This design was run with modified .lib files in place of the original ASAP7 PDK's. Gate delays, capacitances and power were changed (see the excerpt below), so these are not the results of the original ASAP7. The PDK's .lef, .gds and wire RC files are unchanged.

<file path="config.mk">
export PLATFORM = asap7
export DESIGN_NAME = pipe_skid_stage
export DESIGN_NICKNAME = d
export VERILOG_FILES = /design/src/rtl/cpu_pkg.sv /design/src/rtl/register_en.sv /design/src/rtl/pipe_skid_stage.sv
export SDC_FILE = /design/constraint.sdc
export NUM_CORES = 1
export LEC_CHECK = 0
export BUFFER_PORTS_ARGS = -buffer_cell BUFx4_ASAP7_75t_R
export CAP_MARGIN = 10
export CELL_PAD_IN_SITES_DETAIL_PLACEMENT = 0
export CELL_PAD_IN_SITES_GLOBAL_PLACEMENT = 1
export CORE_MARGIN = 1
export CORE_UTILIZATION = 44
export CORNER = TC
export DETAILED_ROUTE_END_ITERATION = 10
export GPL_ROUTABILITY_DRIVEN = 0
export PLACE_DENSITY = 0.91
export SYNTH_ARGS = -nofsm -noshare
export SYNTH_HDL_FRONTEND = slang
export SYNTH_SLANG_ARGS = --single-unit
export TC_NLDM_LIB_FILES = /design/modified/asap7sc7p5t_AO_RVT_TT_nldm_211120.lib /design/modified/asap7sc7p5t_INVBUF_RVT_TT_nldm_220122.lib /design/modified/asap7sc7p5t_OA_RVT_TT_nldm_211120.lib /design/modified/asap7sc7p5t_SIMPLE_RVT_TT_nldm_211120.lib /design/modified/asap7sc7p5t_SEQ_RVT_TT_nldm_220123.lib
export TNS_END_PERCENT = 20
</file>
<file path="constraint.sdc">
# times in ps, capacitances in fF
create_clock -name clk -period 428 [get_ports clk]
set_input_delay 21.4 -clock clk [delete_from_list [all_inputs] [get_ports clk]]
set_output_delay 21.4 -clock clk [all_outputs]
set_load 5 [all_outputs]
</file>
<file path="src/rtl/cpu_pkg.sv">
// Shared CPU pipeline definitions: payload width and
// skid-stage occupancy encoding {skidValid, mainValid}.
package cpu_pkg;

    localparam int DATA_WIDTH = 64;

    // 2'b10 is deliberately absent: skid never holds without main.
    typedef enum logic [1:0] {
        EMPTY = 2'b00,
        FULL1 = 2'b01,
        FULL2 = 2'b11
    } stageState_e;

endpackage

</file>
<file path="src/rtl/register_en.sv">
// WIDTH-bit register with enable, one enable flop per bit.
// Ports: clk, reset (sync, active-low), en, d -> q.
module register_en #(
    parameter int WIDTH = 64
) (
    input  logic             clk,
    input  logic             reset,
    input  logic             en,
    input  logic [WIDTH-1:0] d,
    output logic [WIDTH-1:0] q
);

    for (genvar i = 0; i < WIDTH; i++) begin : gBit
        logic bitQ;

        always_ff @(posedge clk) begin
            if (!reset) begin
                bitQ <= 1'b0;
            end else if (en) begin
                bitQ <= d[i];
            end
        end

        assign q[i] = bitQ;
    end

endmodule

</file>
<file path="src/rtl/pipe_skid_stage.sv">
// Pipeline stage register with valid/ready handshake and a
// two-entry skid buffer; in_ready comes straight from a flop.
// Ports: clk, reset (sync, active-low), flush,
//   in_valid/in_ready/in_data (upstream),
//   out_valid/out_ready/out_data (downstream).
module pipe_skid_stage
    import cpu_pkg::*;
#(
    parameter int WIDTH = DATA_WIDTH
) (
    input  logic             clk,
    input  logic             reset,
    input  logic             flush,
    input  logic             in_valid,
    output logic             in_ready,
    input  logic [WIDTH-1:0] in_data,
    output logic             out_valid,
    input  logic             out_ready,
    output logic [WIDTH-1:0] out_data
);

    stageState_e      state;
    stageState_e      nextState;
    logic [1:0]       stateBits;
    logic             accept;
    logic             drain;
    logic             mainEn;
    logic             skidEn;
    logic             mainFromSkid;
    logic [WIDTH-1:0] mainD;
    logic [WIDTH-1:0] mainData;
    logic [WIDTH-1:0] skidData;

    assign stateBits = state;
    assign out_valid = stateBits[0];
    assign in_ready  = ~stateBits[1];
    assign out_data  = mainData;

    assign accept = in_valid & in_ready;
    assign drain  = out_valid & out_ready;

    always_ff @(posedge clk) begin
        if (!reset) begin
            state <= EMPTY;
        end else begin
            state <= nextState;
        end
    end

    always_comb begin
        nextState    = state;
        mainEn       = 1'b0;
        skidEn       = 1'b0;
        mainFromSkid = 1'b0;
        unique case (state)
            EMPTY: begin
                if (accept) begin
                    mainEn    = 1'b1;
                    nextState = FULL1;
                end
            end
            FULL1: begin
                if (accept && drain) begin
                    mainEn = 1'b1;
                end else if (accept) begin
                    skidEn    = 1'b1;
                    nextState = FULL2;
                end else if (drain) begin
                    nextState = EMPTY;
                end
            end
            FULL2: begin
                if (drain) begin
                    mainEn       = 1'b1;
                    mainFromSkid = 1'b1;
                    nextState    = FULL1;
                end
            end
            default: begin
                nextState = EMPTY;
            end
        endcase
        // Squash drops valids and any same-cycle accept;
        // data registers keep their contents.
        if (flush) begin
            nextState = EMPTY;
            mainEn    = 1'b0;
            skidEn    = 1'b0;
        end
    end

    assign mainD = mainFromSkid ? skidData : in_data;

    register_en #(.WIDTH(WIDTH)) uMain (
        .clk   (clk),
        .reset (reset),
        .en    (mainEn),
        .d     (mainD),
        .q     (mainData)
    );

    register_en #(.WIDTH(WIDTH)) uSkid (
        .clk   (clk),
        .reset (reset),
        .en    (skidEn),
        .d     (in_data),
        .q     (skidData)
    );

endmodule

</file>
<file path="asap7_excerpts/config.mk">
# Some lines of asap7/config.mk
# A value set with ?= is a default, which the design's own settings replace.
export DONT_USE_CELLS          = *x1p*_ASAP7* *xp*_ASAP7*
export DONT_USE_CELLS          += SDF* ICG*
export MIN_ROUTING_LAYER       ?= M2
export MIN_CLK_ROUTING_LAYER   ?= M4
export MAX_ROUTING_LAYER       ?= M7
</file>
<file path="asap7_excerpts/tech.lef">
# Some lines of asap7/lef/asap7_tech_1x_201209.lef
LAYER M1
  TYPE ROUTING ;
  DIRECTION VERTICAL ;
  PITCH 0.036 ;
  WIDTH 0.018 ;
END M1
LAYER M2
  TYPE ROUTING ;
  DIRECTION HORIZONTAL ;
  WIDTH 0.018 ;
  PITCH 0.045 0.036 ;
END M2
LAYER M3
  TYPE ROUTING ;
  DIRECTION VERTICAL ;
  PITCH 0.036 ;
  WIDTH 0.018 ;
END M3
LAYER M4
  TYPE ROUTING ;
  DIRECTION HORIZONTAL ;
  PITCH 0.048 ;
  WIDTH 0.024 ;
END M4
LAYER M5
  TYPE ROUTING ;
  DIRECTION VERTICAL ;
  PITCH 0.048 ;
  WIDTH 0.024 ;
END M5
LAYER M6
  TYPE ROUTING ;
  DIRECTION HORIZONTAL ;
  PITCH 0.064 ;
  WIDTH 0.032 ;
END M6
LAYER M7
  TYPE ROUTING ;
  DIRECTION VERTICAL ;
  PITCH 0.064 ;
  WIDTH 0.032 ;
  TYPE ROUTING ;
  DIRECTION VERTICAL ;
END M7
# Some lines of asap7/lef/asap7sc7p5t_28_R_1x_220121a.lef
SITE asap7sc7p5t
  CLASS CORE ;
  SIZE 0.054 BY 0.270 ;
END asap7sc7p5t
</file>
<file path="asap7_excerpts/setRC.tcl">
# Some lines of asap7/setRC.tcl
# Resistance in kohm and capacitance in fF, per um of wire. Final timing uses extracted values instead.
set_layer_rc -layer M2 -resistance 4.62311E-02 -capacitance 1.84542E-01
set_layer_rc -layer M3 -resistance 3.63251E-02 -capacitance 1.53955E-01
set_layer_rc -layer M4 -resistance 2.03083E-02 -capacitance 1.89434E-01
set_layer_rc -layer M5 -resistance 1.93005E-02 -capacitance 1.71593E-01
set_layer_rc -layer M6 -resistance 1.18619E-02 -capacitance 1.76146E-01
set_layer_rc -layer M7 -resistance 1.25311E-02 -capacitance 1.47030E-01
set_wire_rc -signal -resistance 3.23151E-02 -capacitance 1.73323E-01
set_wire_rc -clock -resistance 5.13971E-02 -capacitance 1.44549E-01
</file>
<file path="asap7_excerpts/modified/cells.lib">
/* modified .lib: these are not the original PDK's values */
/* Excerpt of the modified library that the flow read. Cells: for some kinds of gate, the type with
   the most instances after synthesis of run 1. Some cells of the worst setup path after synthesis
   of run 1 are included. Delay tables are given for some arcs of that path, cut to the rows and
   columns near its slews and loads. Where several tables fit an arc's edges, the slowest sets its
   delay; tables that set no delay on this path are left out. Further tables are examples, with
   their first few index points only. All files have the units and conditions of the first. Other
   cells, attributes and tables are omitted. */
/* /design/modified/asap7sc7p5t_AO_RVT_TT_nldm_211120.lib (modified) */
library (asap7sc7p5t_AO_RVT_TT_nldm_211120) {
  delay_model : table_lookup;
  capacitive_load_unit (1,ff);
  leakage_power_unit : "1pW";
  time_unit : "1ps";
  voltage_unit : "1V";
  input_threshold_pct_fall : 50;
  input_threshold_pct_rise : 50;
  nom_voltage : 0.7;
  output_threshold_pct_fall : 50;
  output_threshold_pct_rise : 50;
  slew_lower_threshold_pct_fall : 10;
  slew_lower_threshold_pct_rise : 10;
  slew_upper_threshold_pct_fall : 90;
  slew_upper_threshold_pct_rise : 90;
  lu_table_template (delay_template_7x7_x1) {
    variable_1 : input_net_transition;
    variable_2 : total_output_net_capacitance;
  }
  cell (AO32x1_ASAP7_75t_R) {
    area : 0.11664;
    leakage_power () {
      value : 145.117;
    }
    pin (Y) {
      direction : output;
      function : "(A1 * A2 * A3) + (B1 * B2)";
      max_capacitance : 46.08;
      timing () {
        related_pin : "A2";
        timing_sense : positive_unate;
        timing_type : combinational;
        when : "(A1 * A3 * B1 * !B2)";
        cell_rise (delay_template_7x7_x1) {
          index_1 ("5, 10");
          index_2 ("0.72, 1.44");
          values ( \
            "29.7371, 34.6971", \
            "31.3916, 36.3558" \
          );
        }
      }
    }
    pin (A1) {
      direction : input;
      capacitance : 0.406943;
      rise_capacitance : 0.403794;
      fall_capacitance : 0.406943;
    }
    pin (A2) {
      direction : input;
      capacitance : 0.337666;
      rise_capacitance : 0.337666;
      fall_capacitance : 0.334677;
    }
    pin (A3) {
      direction : input;
      capacitance : 0.376915;
      rise_capacitance : 0.376915;
      fall_capacitance : 0.373451;
    }
    pin (B1) {
      direction : input;
      capacitance : 0.358871;
      rise_capacitance : 0.358871;
      fall_capacitance : 0.35886;
    }
    pin (B2) {
      direction : input;
      capacitance : 0.324918;
      rise_capacitance : 0.324918;
      fall_capacitance : 0.320334;
    }
  }
}
/* /design/modified/asap7sc7p5t_INVBUF_RVT_TT_nldm_220122.lib (modified) */
library (asap7sc7p5t_INVBUF_RVT_TT_nldm_211120) {
  lu_table_template (delay_template_7x7_x1) {
    variable_1 : input_net_transition;
    variable_2 : total_output_net_capacitance;
  }
  power_lut_template (power_template_7x7_x1) {
    variable_1 : input_transition_time;
    variable_2 : total_output_net_capacitance;
  }
  cell (BUFx2_ASAP7_75t_R) {
    area : 0.0729;
    leakage_power () {
      value : 91.4054;
    }
    pin (Y) {
      direction : output;
      function : "A";
      max_capacitance : 92.16;
      timing () {
        related_pin : "A";
        timing_sense : positive_unate;
        timing_type : combinational;
        cell_rise (delay_template_7x7_x1) {
          index_1 ("10, 20");
          index_2 ("5.76, 11.52");
          values ( \
            "38.598, 54.2482", \
            "42.8877, 58.5343" \
          );
        }
      }
      internal_power () {
        related_pin : "A";
        rise_power (power_template_7x7_x1) {
          index_1 ("5, 10, 20");
          index_2 ("1.44, 2.88, 5.76");
          values ( \
            "0.179007, 0.187567, 0.195297", \
            "0.175252, 0.183102, 0.191856", \
            "0.167438, 0.172449, 0.178069" \
          );
        }
      }
    }
    pin (A) {
      direction : input;
      capacitance : 0.539622;
      rise_capacitance : 0.539622;
      fall_capacitance : 0.539572;
    }
  }
  cell (INVx1_ASAP7_75t_R) {
    area : 0.04374;
    leakage_power () {
      value : 39.9039;
    }
    pin (Y) {
      direction : output;
      function : "!A";
      max_capacitance : 46.08;
      timing () {
        related_pin : "A";
        timing_sense : negative_unate;
        timing_type : combinational;
        cell_rise (delay_template_7x7_x1) {
          index_1 ("80, 160");
          index_2 ("0.72, 1.44, 2.88");
          values ( \
            "19.6079, 26.1547, 36.0289", \
            "26.5656, 35.6234, 49.3467" \
          );
        }
      }
    }
    pin (A) {
      direction : input;
      capacitance : 0.588932;
      rise_capacitance : 0.588932;
      fall_capacitance : 0.588665;
    }
  }
}
/* /design/modified/asap7sc7p5t_OA_RVT_TT_nldm_211120.lib (modified) */
library (asap7sc7p5t_OA_RVT_TT_nldm_211120) {
  lu_table_template (delay_template_7x7_x1) {
    variable_1 : input_net_transition;
    variable_2 : total_output_net_capacitance;
  }
  cell (OA211x2_ASAP7_75t_R) {
    area : 0.11664;
    leakage_power () {
      value : 133.095;
    }
    pin (Y) {
      direction : output;
      function : "(A1 * B * C) + (A2 * B * C)";
      max_capacitance : 92.16;
      timing () {
        related_pin : "A1";
        timing_sense : positive_unate;
        timing_type : combinational;
        cell_rise (delay_template_7x7_x1) {
          index_1 ("5, 10, 20");
          index_2 ("1.44, 2.88, 5.76");
          values ( \
            "23.1838, 26.8734, 33.0335", \
            "24.4255, 28.1197, 34.2726", \
            "27.1531, 30.834, 36.9686" \
          );
        }
      }
    }
    pin (A1) {
      direction : input;
      capacitance : 0.419759;
      rise_capacitance : 0.415486;
      fall_capacitance : 0.419759;
    }
    pin (A2) {
      direction : input;
      capacitance : 0.444541;
      rise_capacitance : 0.44432;
      fall_capacitance : 0.444541;
    }
    pin (B) {
      direction : input;
      capacitance : 0.338678;
      rise_capacitance : 0.338678;
      fall_capacitance : 0.333292;
    }
    pin (C) {
      direction : input;
      capacitance : 0.34783;
      rise_capacitance : 0.34783;
      fall_capacitance : 0.340436;
    }
  }
}
/* /design/modified/asap7sc7p5t_SIMPLE_RVT_TT_nldm_211120.lib (modified) */
library (asap7sc7p5t_SIMPLE_RVT_TT_nldm_211120) {
  lu_table_template (delay_template_7x7_x1) {
    variable_1 : input_net_transition;
    variable_2 : total_output_net_capacitance;
  }
  power_lut_template (power_template_7x7_x1) {
    variable_1 : input_transition_time;
    variable_2 : total_output_net_capacitance;
  }
  cell (AND3x2_ASAP7_75t_R) {
    area : 0.10206;
    leakage_power () {
      value : 141.276;
    }
    pin (Y) {
      direction : output;
      function : "(A * B * C)";
      max_capacitance : 92.16;
      timing () {
        related_pin : "A";
        timing_sense : positive_unate;
        timing_type : combinational;
        cell_rise (delay_template_7x7_x1) {
          index_1 ("10, 20, 40");
          index_2 ("1.44, 2.88");
          values ( \
            "35.8427, 41.3545", \
            "39.46, 44.8065", \
            "46.6942, 52.0501" \
          );
        }
      }
    }
    pin (A) {
      direction : input;
      capacitance : 0.572744;
      rise_capacitance : 0.571491;
      fall_capacitance : 0.572744;
    }
    pin (B) {
      direction : input;
      capacitance : 0.534281;
      rise_capacitance : 0.534281;
      fall_capacitance : 0.523188;
    }
    pin (C) {
      direction : input;
      capacitance : 0.566591;
      rise_capacitance : 0.566591;
      fall_capacitance : 0.55471;
    }
  }
  cell (NAND2x1_ASAP7_75t_R) {
    area : 0.08748;
    leakage_power () {
      value : 71.1637;
    }
    pin (Y) {
      direction : output;
      function : "(!A) + (!B)";
      max_capacitance : 46.08;
      timing () {
        related_pin : "A";
        timing_sense : negative_unate;
        timing_type : combinational;
        cell_rise (delay_template_7x7_x1) {
          index_1 ("5, 10");
          index_2 ("0.72, 1.44");
          values ( \
            "9.23562, 11.8738", \
            "10.7623, 13.4871" \
          );
        }
      }
      internal_power () {
        related_pin : "B";
        rise_power (power_template_7x7_x1) {
          index_1 ("5, 10, 20");
          index_2 ("0.72, 1.44, 2.88");
          values ( \
            "0.139604, 0.145158, 0.149656", \
            "0.134112, 0.138463, 0.143496", \
            "0.128679, 0.13199, 0.137004" \
          );
        }
      }
    }
    pin (A) {
      direction : input;
      capacitance : 0.901067;
      rise_capacitance : 0.901067;
      fall_capacitance : 0.868114;
    }
    pin (B) {
      direction : input;
      capacitance : 0.901201;
      rise_capacitance : 0.899847;
      fall_capacitance : 0.901201;
    }
  }
  cell (NOR3x2_ASAP7_75t_R) {
    area : 0.2916;
    leakage_power () {
      value : 127.413;
    }
    pin (Y) {
      direction : output;
      function : "(!A * !B * !C)";
      max_capacitance : 92.16;
      timing () {
        related_pin : "A";
        timing_sense : negative_unate;
        timing_type : combinational;
        cell_rise (delay_template_7x7_x1) {
          index_1 ("5, 10, 20");
          index_2 ("1.44, 2.88, 5.76");
          values ( \
            "14.3725, 18.9891, 27.9006", \
            "16.4245, 21.0168, 30.152", \
            "20.3077, 25.5848, 34.5725" \
          );
        }
      }
    }
    pin (A) {
      direction : input;
      capacitance : 3.27531;
      rise_capacitance : 3.27531;
      fall_capacitance : 3.26566;
    }
    pin (B) {
      direction : input;
      capacitance : 3.20309;
      rise_capacitance : 3.07773;
      fall_capacitance : 3.20309;
    }
    pin (C) {
      direction : input;
      capacitance : 2.9548;
      rise_capacitance : 2.8157;
      fall_capacitance : 2.9548;
    }
  }
  cell (OR2x2_ASAP7_75t_R) {
    area : 0.08748;
    leakage_power () {
      value : 144.179;
    }
    pin (Y) {
      direction : output;
      function : "(A) + (B)";
      max_capacitance : 92.16;
      timing () {
        related_pin : "B";
        timing_sense : positive_unate;
        timing_type : combinational;
        cell_rise (delay_template_7x7_x1) {
          index_1 ("20, 40, 80, 160");
          index_2 ("1.44, 2.88, 5.76");
          values ( \
            "22.2443, 25.509, 31.3894", \
            "27.6517, 30.9861, 36.9267", \
            "35.0528, 38.5147, 44.5133", \
            "45.0246, 48.7464, 54.9477" \
          );
        }
      }
    }
    pin (A) {
      direction : input;
      capacitance : 0.592859;
      rise_capacitance : 0.579686;
      fall_capacitance : 0.592859;
    }
    pin (B) {
      direction : input;
      capacitance : 0.609294;
      rise_capacitance : 0.609294;
      fall_capacitance : 0.607884;
    }
  }
}
/* /design/modified/asap7sc7p5t_SEQ_RVT_TT_nldm_220123.lib (modified) */
library (asap7sc7p5t_SEQ_RVT_TT_nldm_220123) {
  lu_table_template (delay_template_7x7) {
    variable_1 : input_net_transition;
    variable_2 : total_output_net_capacitance;
  }
  power_lut_template (passive_power_template_7x1) {
    variable_1 : input_transition_time;
  }
  cell (DFFHQNx1_ASAP7_75t_R) {
    area : 0.2916;
    leakage_power () {
      value : 218.25;
    }
    pin (QN) {
      direction : output;
      function : "IQN";
      max_capacitance : 46.08;
      timing () {
        related_pin : "CLK";
        timing_sense : non_unate;
        timing_type : rising_edge;
        cell_fall (delay_template_7x7) {
          index_1 ("5, 10, 20");
          index_2 ("2.88, 5.76, 11.52");
          values ( \
            "75.4495, 91.3551, 117.764", \
            "77.6744, 93.5805, 119.982", \
            "81.8615, 97.7716, 124.183" \
          );
        }
      }
    }
    pin (CLK) {
      direction : input;
      capacitance : 0.398778;
      rise_capacitance : 0.398552;
      fall_capacitance : 0.398778;
      internal_power () {
        when : "(!D * !QN)";
        fall_power (passive_power_template_7x1) {
          index_1 ("5, 10");
          values ( \
            "0.470546, 0.467732" \
          );
        }
      }
    }
    pin (D) {
      direction : input;
      capacitance : 0.46941;
      rise_capacitance : 0.46941;
      fall_capacitance : 0.466793;
    }
    ff (IQN,IQNN) {
      clocked_on : "CLK";
      next_state : "!D";
    }
  }
}
</file>
Results with the modified .lib:
The excerpt's cells in the synthesized netlist of run 1.
Cells by type: BUFx2 (count 158, area 11.518 um2); DFFHQNx1 (count 130, area 37.908 um2); NAND2x1 (count 129, area 11.285 um2); INVx1 (count 68, area 2.974 um2); AO32x1 (count 64, area 7.465 um2); OA211x2 (count 64, area 7.465 um2); OR2x2 (count 64, area 5.599 um2); NOR3x2 (count 1, area 0.292 um2); AND3x2 (count 1, area 0.102 um2); types not in the excerpt (12) (count 92, area 8.777 um2); all cells (count 771, area 93.385 um2).

Worst setup path after synthesis of run 1, arc by arc. No wires, ideal clock.

Path type: reg-to-reg. Clock arrival at the launching flip-flop: 0.0 ps.

Arc by arc: DFFHQNx1 (pins CLK to QN, transitions rise to fall, slew at the input 0.0 ps, fanout 5, output load 7.34 fF, arc delay 96.4 ps, arrival at the output 96.4 ps); INVx1 (pins A to Y, transitions fall to rise, slew at the input 80.6 ps, fanout 3, output load 1.49 fF, arc delay 26.6 ps, arrival at the output 123.0 ps); AND3x2 (pins A to Y, transitions rise to rise, slew at the input 30.9 ps, fanout 2, output load 2.23 fF, arc delay 46.3 ps, arrival at the output 169.3 ps); BUFx6f (pins A to Y, transitions rise to rise, slew at the input 23.3 ps, fanout 10, output load 5.88 fF, arc delay 31.3 ps, arrival at the output 200.7 ps); BUFx2 (pins A to Y, transitions rise to rise, slew at the input 18.0 ps, fanout 10, output load 6.09 fF, arc delay 42.9 ps, arrival at the output 243.6 ps); OR2x2 (pins B to Y, transitions rise to rise, slew at the input 41.3 ps, fanout 1, output load 0.34 fF, arc delay 25.3 ps, arrival at the output 268.9 ps); AO32x1 (pins A2 to Y, transitions rise to rise, slew at the input 7.3 ps, fanout 1, output load 0.64 fF, arc delay 29.9 ps, arrival at the output 298.9 ps); BUFx3 (pins A to Y, transitions rise to rise, slew at the input 17.4 ps, fanout 1, output load 0.47 fF, arc delay 24.4 ps, arrival at the output 323.2 ps).

Data arrival time: 323.2 ps. Required time: 405.6 ps. Setup slack: 82.3 ps.

Results with the modified .lib:
==> metrics.md, run 1 <==
| Metric | Value |
|---|---|
| Status | completed |
| FF/Latch Area | 37.91 sq um |
| Kind of critical path | reg2reg |
| Fill count | 976 |
| Core Rows | 53 |
| Number of I/O pins | 135 |
| Crit share post-route | 87.59% |
| LEAKAGE | 0.09468 uW |
| Via count | 6,234 |
| Worst-path clk slew | 20 ps |
| Arrival time at the worst endpoint | 471 ps |
| Root Driver | BUFx4 |
| Ys async rst share | 0% |
| CP Max Fanout | 80 |
| Setup violators final | 0 |
| Final WL | 1653 microns |
| First-pass GRT wire length | 2749 microns |
| Fmax | 2667 MHz |
| Vias in the first global route | 5,961 |
| Largest net degree at the start of global routing | 81 |
| #FFs+latches synth | 130 |
| Worst slew pin tran | 225.7 ps |
| CTS tree | built |
| Synth top cells by count | 158 x BUFx2, 130 x DFFHQNx1, 129 x NAND2x1 |
| Share of cells above drive strength 1 | 56.13% |
| DRC Markers | 0 |
| Die height | 16.57 microns |
| Synth-to-layout area growth | 20.33% |
| Layout Cells excl Fill | 1,011 |
| Post-DRT Antenna Nets | 0 |
| Worst VDD drop | 3001 uV |
| Slew HR | 29.45% |
| Worst Setup End Kind | flop |
| Final TNS setup | 0 ps |
| Endpoints failing hold | 0 |
| Core Box Area | 207.9 sq um |
| Area of the multi-input gates | 33.14 sq um |
| Synth top area cells | DFFHQNx1 41%, BUFx2 12%, NAND2x1 12% |
| Post-Synthesis Net Count | 840 |
| DIE AREA | 274.5 sq um |
| Yosys cell types | 21 |
| Leading area contributor after synthesis | DFFHQNx1 |
| CP startpoint kind | flop |
| Post CTS Setup Buffer Count | 0 |
| Port bufs | 134 |
| RSZ-0062 raised after global routing | false |
| Vias/cell | 6.166 |
| Worst skew pair latency | 118 ps |
| Overall Power | 825.4 uW |
| DR iter-0 viols | 150 |
| Chip width | 16.57 microns |
| DPL Wire Length | 963.7 microns |
| H-Tree Depth | 4 |
| Max-slew violation count | 0 |
| Top-count cell post-synth | BUFx2 |
| Final Util | 54.06% |
| Maxcap violations | 0 |
| Top FF cell, synth | DFFHQNx1 |
| WHS | 5.027 ps |
| Avg Inst Size Synth | 0.1211 sq um |
| DP Cell Count | 778 |
| Antenna cell count | 0 |
| Area share of the largest cell type after synthesis | 40.59% |
| Power per Cell Area | 7345 mW/mm^2 |
| Overflow left after global routing | 0 |
| Tightest Hold Check Type | in2reg |
| Max Root-Sink Buffers | 2 |
| GRT Util Overall | 7.512% |
| Initial DRT Pass Iterations | 3 |
| Mapped Cells | 771 |
| Initial Util | 44.93% |
| Register area share after synthesis | 40.59% |
| Final nets | 961 |
| Tmin final | 374.9 ps |
| Worst Clk Skew | 7.684 ps |
| Routed WL per cell | 1.635 microns |
| Warnings from Yosys | 1 |
| WP data required | 524 ps |
| CTS sink cnt | 130 |
| Cts bufs inserted | 17 |
| Post-Syn Area | 93.39 sq um |
logic make-up (layout without fill, tap and decap cells):
| group | count (synthesis) | after routing | share of synthesized area (%) |
|---|---|---|---|
| buf+inv | 309 | 443 | 23.92 |
| simple gates | 198 | 198 | 18.80 |
| compound gates | 134 | 134 | 16.69 |
| flops | 130 | 130 | 40.59 |
flip-flops by register name, summed over array words and instances, names as in the netlist:
signal and cells:
uSkid.gBit.bitQ 64, state 2, uMain.gBit.bitQ 64
cells in the final DEF, fill, tap and decap left out:
cell      Yosys  layout
BUFx2       158     202
BUFx4         0     135
DFFHQNx1    130     130
NAND2x1     129     129
INVx1        68      68
OR2x2        64      64
AO32x1       64      64
OA211x2      64      64
BUFx10        0      16
BUFx6f        7       8
INVx4         0       4
BUFx24        0       3
AO21x1        2       2
OA21x2        2       2
INVx3         0       2
BUFx3        73       2
INVx2         1       1
NOR2x1        1       1
AO21x2        1       1
NOR3x2        1       1
AND3x2        1       1
OR4x1         1       1
AOI211x1      1       1
AND3x1        1       1
BUFx8         0       1
INVx5         0       1
where the power goes:
group / total (uW) / internal [uW] / switching [uW]
clock: 398 / 257 / 141
sequential: 311 / 307 / 4.41
combinational: 116 / 67.7 / 48.2
layer usage:
metal / up-vias / wire length (microns) / GRT usage [%]
M1: 2588 / - / -
M2: 3241 / 649 / 16.36
M3: 322 / 782 / 14.50
M4: 83 / 149 / 3.278
M5: 0 / 71 / 2.709
M6: 0 / 0 / 0
M7: - / 0 / 0
layout make-up:
type | count | area share, %
well taps | 106 | 2.751
repair buffers | 342 | 26.27
inverters | 69 | 2.699
clock inverters | 7 | 0.5320
multi-input cells | 332 | 29.49
clock buffers | 25 | 4.515
flip-flops and latches | 130 | 33.74
repair_timing:
item                      CTS  global route
hold buffers              163            38
gates resized for setup     0             0
hold endpoints to repair  130            26
path summary, 6_finish.rpt:
check | slack (ps) | from | endpoint | cells after the start
setup reg to reg | 53 | state[1] | uMain.gBit[63].bitQ | 5
setup / recovery | 53 | state[1] | uMain.gBit[63].bitQ | 5
hold / removal | 5 | flush | state[0] | 5
hold reg to reg | 79 | uMain.gBit[3].bitQ | uMain.gBit[3].bitQ | 2
worst max-delay path, cell delays in order, from the launching register on:
cell      delay [ps]
DFFHQNx1          85
INVx1             23
AND3x2            50
BUFx24            45
OR2x2             48
AO32x1            32
through the flow:
| step | setup WS (ps) | area [sq um] |
|---|---|---|
| global route | 50.61 | 112.4 |
| floorplan | 82.33 | 93.38 |
| CTS | 75.51 | 109.6 |
| global placement | 87.37 | 92.04 |
| detailed placement | 83.72 | 92.04 |
| finish | 53.11 | 112.4 |
No activity file was read; power rests on OpenSTA's default activity.
==> run 2, diff against run 1 <==
--- a/config.mk
+++ b/config.mk
@@ -6,15 +6,15 @@
 export NUM_CORES = 1
 export LEC_CHECK = 0
 export BUFFER_PORTS_ARGS = -buffer_cell BUFx4_ASAP7_75t_R
-export CAP_MARGIN = 10
+export CAP_MARGIN = 20
 export CELL_PAD_IN_SITES_DETAIL_PLACEMENT = 0
 export CELL_PAD_IN_SITES_GLOBAL_PLACEMENT = 1
 export CORE_MARGIN = 1
-export CORE_UTILIZATION = 44
+export CORE_UTILIZATION = 47
 export CORNER = TC
 export DETAILED_ROUTE_END_ITERATION = 10
 export GPL_ROUTABILITY_DRIVEN = 0
-export PLACE_DENSITY = 0.91
+export PLACE_DENSITY = 0.95
 export SYNTH_ARGS = -nofsm -noshare
 export SYNTH_HDL_FRONTEND = slang
 export SYNTH_SLANG_ARGS = --single-unit
==> constraint.sdc (replaced) <==
# times in ps, capacitances in fF
create_clock -name clk -period 450 [get_ports clk]
set_input_delay 22.5 -clock clk [delete_from_list [all_inputs] [get_ports clk]]
set_output_delay 22.5 -clock clk [all_outputs]
set_load 5 [all_outputs]
Results with the modified .lib:
==> run 2 against run 1 <==
Compared with the run above:
- non-clock buffer count stayed put
- register-to-register slack better by 2 ps
- largest cell class unchanged
- hold slack better by 4.6 ps
- final cell count is 0.79% lower
- first-iteration DRC count is 4.7% higher
- critical path type unchanged
- design area is 0.77% lower
==> metrics.md, run 2 (synthesis gave the netlist of run 1 again) <==
| Metric | Value |
|---|---|
| Status | completed |
| Worst hold stages | 5 |
| CTS sink cnt | 130 |
| Root Driver | BUFx4 |
| Worst reg2reg path endpoint | uMain.gBit[34].bitQ |
| Tmin final | 394.8 ps |
| Commonest non-fill, non-tap cell in the layout | BUFx2 |
| Regs by FF count | uMain.gBit.bitQ x64, uSkid.gBit.bitQ x64, state x2 |
| DIE AREA | 259.0 sq um |
| CTS tree | built |
| Vias/cell | 6.254 |
| Core Box Area | 193.3 sq um |
| Worst-path clk slew | 19 ps |
| Number of I/O pins | 135 |
| Final Util | 57.68% |
| Slew HR | 29.02% |
| Crit share post-route | 87.73% |
| DR iter-0 viols | 157 |
| Die height | 16.10 microns |
| Worst Setup End Kind | flop |
| WP data required | 546 ps |
| Share of cells above drive strength 1 | 55.94% |
| Routed WL per cell | 1.672 microns |
| WHS | 9.630 ps |
| Initial Util | 48.30% |
| Overall Power | 734.9 uW |
| DRC Markers | 0 |
| Largest net degree at the start of global routing | 75 |
| Worst Clk Skew | 10.76 ps |
| Final TNS setup | 0 ps |
| Core Rows | 51 |
| Worst-path cell chain | INVx1 > AND3x2 > BUFx24 > OR2x2 > AO32x1 |
| Worst Setup SP | state[1] |
| Worst VDD drop | 2216 uV |
| Arrival time at the worst endpoint | 490 ps |
| Vias in the first global route | 5,875 |
| Kind of critical path | reg2reg |
| Final worst slack | 55.20 ps |
| H-Tree Depth | 4 |
| Worst R2R Path Depth | 5 |
| Final nets | 961 |
| Fmax | 2533 MHz |
| Initial DRT Pass Iterations | 4 |
| Tightest Hold Check Type | in2reg |
| Post-CTS Resized | 0 |
| Synth-to-layout area growth | 19.41% |
| RSZ-0062 raised after global routing | false |
| Reg2Reg Setup Slack | 55 ps |
| Maxcap violations | 0 |
| Pre-CTS setup slack | 96.78 ps |
| Fill count | 909 |
| CP peak stage delay | 85 ps |
| Post-DRT Antenna Nets | 0 |
| FF-to-FF Start | state[1] |
| CP Max Fanout | 56 |
| Worst skew pair latency | 121 ps |
| Antenna cell count | 0 |
| Endpoints failing hold | 0 |
| Top Family by Delay on Critical Path | simple AND/OR/NAND/NOR gates |
| Hold path endpoint | state[1] |
| Port bufs | 134 |
| CP startpoint kind | flop |
| Slowest CP cell | DFFHQNx1 |
| First-pass GRT wire length | 2645 microns |
| Chip width | 16.10 microns |
| Power per Cell Area | 6591 mW/mm^2 |
| Max-slew violation count | 0 |
| Max Root-Sink Buffers | 2 |
| Most frequent cells in the layout | 204 x BUFx2, 135 x BUFx4, 130 x DFFHQNx1, 129 x NAND2x1, 68 x INVx1 |
| Final WL | 1677 microns |
| Worst slew pin tran | 227.1 ps |
| Buf+Inv Stages, Crit Path | 2 |
| Cts bufs inserted | 17 |
| Setup violators final | 0 |
| LEAKAGE | 0.09406 uW |
| Overflow left after global routing | 0 |
| GRT Util Overall | 7.811% |
| Worst hold start | in_valid |
| DPL Wire Length | 931 microns |
| Via count | 6,273 |
## run 2: layout make-up
cell class / count / area [sq um] / share of cell area, %
Inverter: 69 / 3.033 / 2.720
Clock inverter: 3 / 0.2333 / 0.2092
Multi-Input combinational cell: 332 / 33.14 / 29.72
Clock buffer: 25 / 4.476 / 4.014
Timing Repair Buffer: 342 / 29.74 / 26.67
Tap cell: 102 / 2.974 / 2.667
Sequential cell: 130 / 37.91 / 34.00
## run 2: power breakdown
group | switching (uW) | total, uW | internal, uW | leakage, uW
logic | 46.1 | 111 | 64.5 | 0.0622
clock network | 120 | 328 | 208 | 0.00455
registers | 4.18 | 296 | 292 | 0.0273
## run 2: metrics by stage
step | std cells | area, sq um
4_1_cts | 963 | 108.6
5_1_grt | 1003 | 111.5
3_5_place_dp | 773 | 92.07
6_report | 1003 | 111.5
3_3_place_gp | 773 | 92.07
2_1_floorplan | 771 | 93.38
## run 2: how the worst max path moves through the flow
stage / to / cells after the start
6_report: uMain.gBit[34].bitQ / 5
5_1_grt: uMain.gBit[30].bitQ / 5
4_1_cts: uMain.gBit[57].bitQ / 5
3_3_place_gp: uMain.gBit[63].bitQ / 5
3_5_place_dp: uMain.gBit[57].bitQ / 5
2_1_floorplan: uMain.gBit[10].bitQ / 7
## run 2: per-layer routing
metal	routed length [microns]	part of all wire [%]	GRT usage, %
M2	654	39	17.36
M3	795	47	14.65
M4	143	8.5	3.313
M5	84	5.0	3.063
M6	0	0	0
M7	0	0	0
## run 2: timing repair
item / in CTS / in global routing
setup buffers: 0 / 0
endpoints found under the hold margin: 130 / 26
setup endpoints to repair: 0 / 0
hold buffers: 162 / 40
## run 2: tightest hold or removal path, stage by stage
cell and delay, ps:
BUFx2 21, BUFx4 35, OA21x2 22, AND3x1 19
BUFx2 24
==> run 3, diff against run 2 <==
--- a/config.mk
+++ b/config.mk
@@ -9,6 +9,7 @@
 export CAP_MARGIN = 20
 export CELL_PAD_IN_SITES_DETAIL_PLACEMENT = 0
 export CELL_PAD_IN_SITES_GLOBAL_PLACEMENT = 1
+export CORE_ASPECT_RATIO = 1.1
 export CORE_MARGIN = 1
 export CORE_UTILIZATION = 47
 export CORNER = TC
Results with the modified .lib:
==> run 3 against run 2 <==
Compared with the run above:
- clock skew down 0.57 ps
- clock power grew 16%
- design area grew 0.55%
- critical path depth is the same
- critical path type unchanged
- largest cell class unchanged
- highest routed layer unchanged
==> metrics.md, run 3 (synthesis gave the netlist of run 1 again) <==
| Metric | Value |
|---|---|
| H-Tree Depth | 4 |
| Share of cells above drive strength 1 | 56.13% |
| WL M3 | 795 microns |
| Core Box Area | 195.3 sq um |
| Die height | 16.78 microns |
| Slowest CP cell | DFFHQNx1 |
| Vias/cell | 6.128 |
| Synth-to-layout area growth | 20.06% |
| Commonest non-fill, non-tap cell in the layout | BUFx2 |
| DR iter-0 viols | 139 |
| Via count | 6,208 |
| Max-slew violation count | 0 |
| Tmin final | 380.1 ps |
| Worst skew pair latency | 121 ps |
| Arrival time at the worst endpoint | 489 ps |
| LEAKAGE | 0.09392 uW |
| Routed WL per cell | 1.621 microns |
| Overflow left after global routing | 0 |
| WHS | 5.821 ps |
| Most frequent cells in the layout | 201 x BUFx2, 135 x BUFx4, 130 x DFFHQNx1, 129 x NAND2x1, 68 x INVx1 |
| Crit share post-route | 84.46% |
| RSZ-0062 raised after global routing | false |
| Port bufs | 134 |
| First-pass GRT wire length | 2677 microns |
| Maxcap violations | 0 |
| Post-DRT Antenna Nets | 0 |
| Placed Area | 91.75 sq um |
| Fmax | 2631 MHz |
| DRC Markers | 0 |
| Kind of critical path | reg2reg |
| Power per Cell Area | 7019 mW/mm^2 |
| Largest net degree at the start of global routing | 87 |
| Root Driver | BUFx4 |
| Tightest Hold Check Type | in2reg |
| Final TNS setup | 0 ps |
| Slew HR | 14.48% |
| Number of I/O pins | 135 |
| CP startpoint kind | flop |
| Overall Power | 786.9 uW |
| Vias in the first global route | 6,109 |
| Post CTS Setup Buffer Count | 0 |
| DIE AREA | 259.1 sq um |
| WP data required | 559 ps |
| Worst VDD drop | 3048 uV |
| Fill count | 938 |
| Max Root-Sink Buffers | 2 |
| Regs by FF count | uMain.gBit.bitQ x64, uSkid.gBit.bitQ x64, state x2 |
| Core Rows | 54 |
| Worst-path cell chain | NAND2x1 > OR4x1 > BUFx6f > OA211x2 > BUFx2 |
| CP peak stage delay | 87 ps |
| Final nets | 961 |
| Worst Clk Skew | 10.19 ps |
| Setup violators final | 0 |
| Worst slew pin tran | 273.7 ps |
| Final Util | 57.42% |
| CTS sink cnt | 130 |
| Worst Setup End Kind | flop |
| Initial DRT Pass Iterations | 3 |
| Antenna cell count | 0 |
| GRT Util Overall | 7.810% |
| DPL Wire Length | 942.2 microns |
| Initial Util | 47.83% |
| Endpoints failing hold | 0 |
| Status | completed |
| Worst-path clk slew | 21 ps |
| Cts bufs inserted | 17 |
| CTS tree | built |
| M4 wire len | 152 microns |
| Fin area | 112.1 sq um |
| Final WL | 1642 microns |
| CP Max Fanout | 86 |
| Chip width | 15.44 microns |
| M2 WL | 635 microns |
[run 3: cell types whose count changed in the layout (fill, tap and decap cells not counted), sizes merged]
cell  before  now
BUF      367  366
INV       72   77
[run 3: worst paths after layout]
kind / from / slack (ps) / endpoint / cells after the start
hold reg to reg: uMain.gBit[62].bitQ / 79 / uMain.gBit[62].bitQ / 2
setup / recovery: state[1] / 70 / uSkid.gBit[52].bitQ / 5
setup reg to reg: state[1] / 70 / uSkid.gBit[52].bitQ / 5
hold / removal: flush / 6 / state[0] / 5
[run 3: routing by layer]
layer	track usage, %	share of wire, %	up-vias
M1	-	-	2588
M2	16.95	39	3246
M3	15.32	48	297
M4	3.524	9.3	77
M5	2.455	3.5	0
M6	0	0	0
M7	0	0	-
[run 3: cell type report]
type                    instances  area (sq um)  share of cell area (%)
clock buffers                  24         5.059                   4.512
clock inverters                 8        0.6561                  0.5852
inverters                      69         3.033                   2.705
multi-input cells             332         33.14                   29.56
flip-flops and latches        130         37.91                   33.81
well taps                     108         3.149                   2.809
repair buffers                342         29.17                   26.02
[run 3: report_power, final]
group          internal, uW  total [uW]  switching, uW
clock network           246         381            134
logic                  64.4         110           45.8
registers               292         296           4.23
[run 3: per-stage QoR]
stage          worst slack (ps)  std cells
2_1_floorplan             104.3        771
3_3_place_gp              87.35        780
3_5_place_dp              82.11        780
4_1_cts                   80.31        975
5_1_grt                   60.51       1013
6_report                  69.93       1013
[run 3: critical path: cells and delay by family, from the launching register on]
| kind | cells | cell delay, ps |
|---|---|---|
| flip-flops | 1 | 87 |
| buffers and inverters | 2 | 79 |
| AND/OR/NAND/NOR | 2 | 60 |
| AO/OA/AOI/OAI | 1 | 70 |
[run 3: timing repair]
item                                    CTS  global route
endpoints found under the setup margin    0             0
hold buffers                            163            38
hold endpoints to repair                130            30
gates resized for setup                   0             0
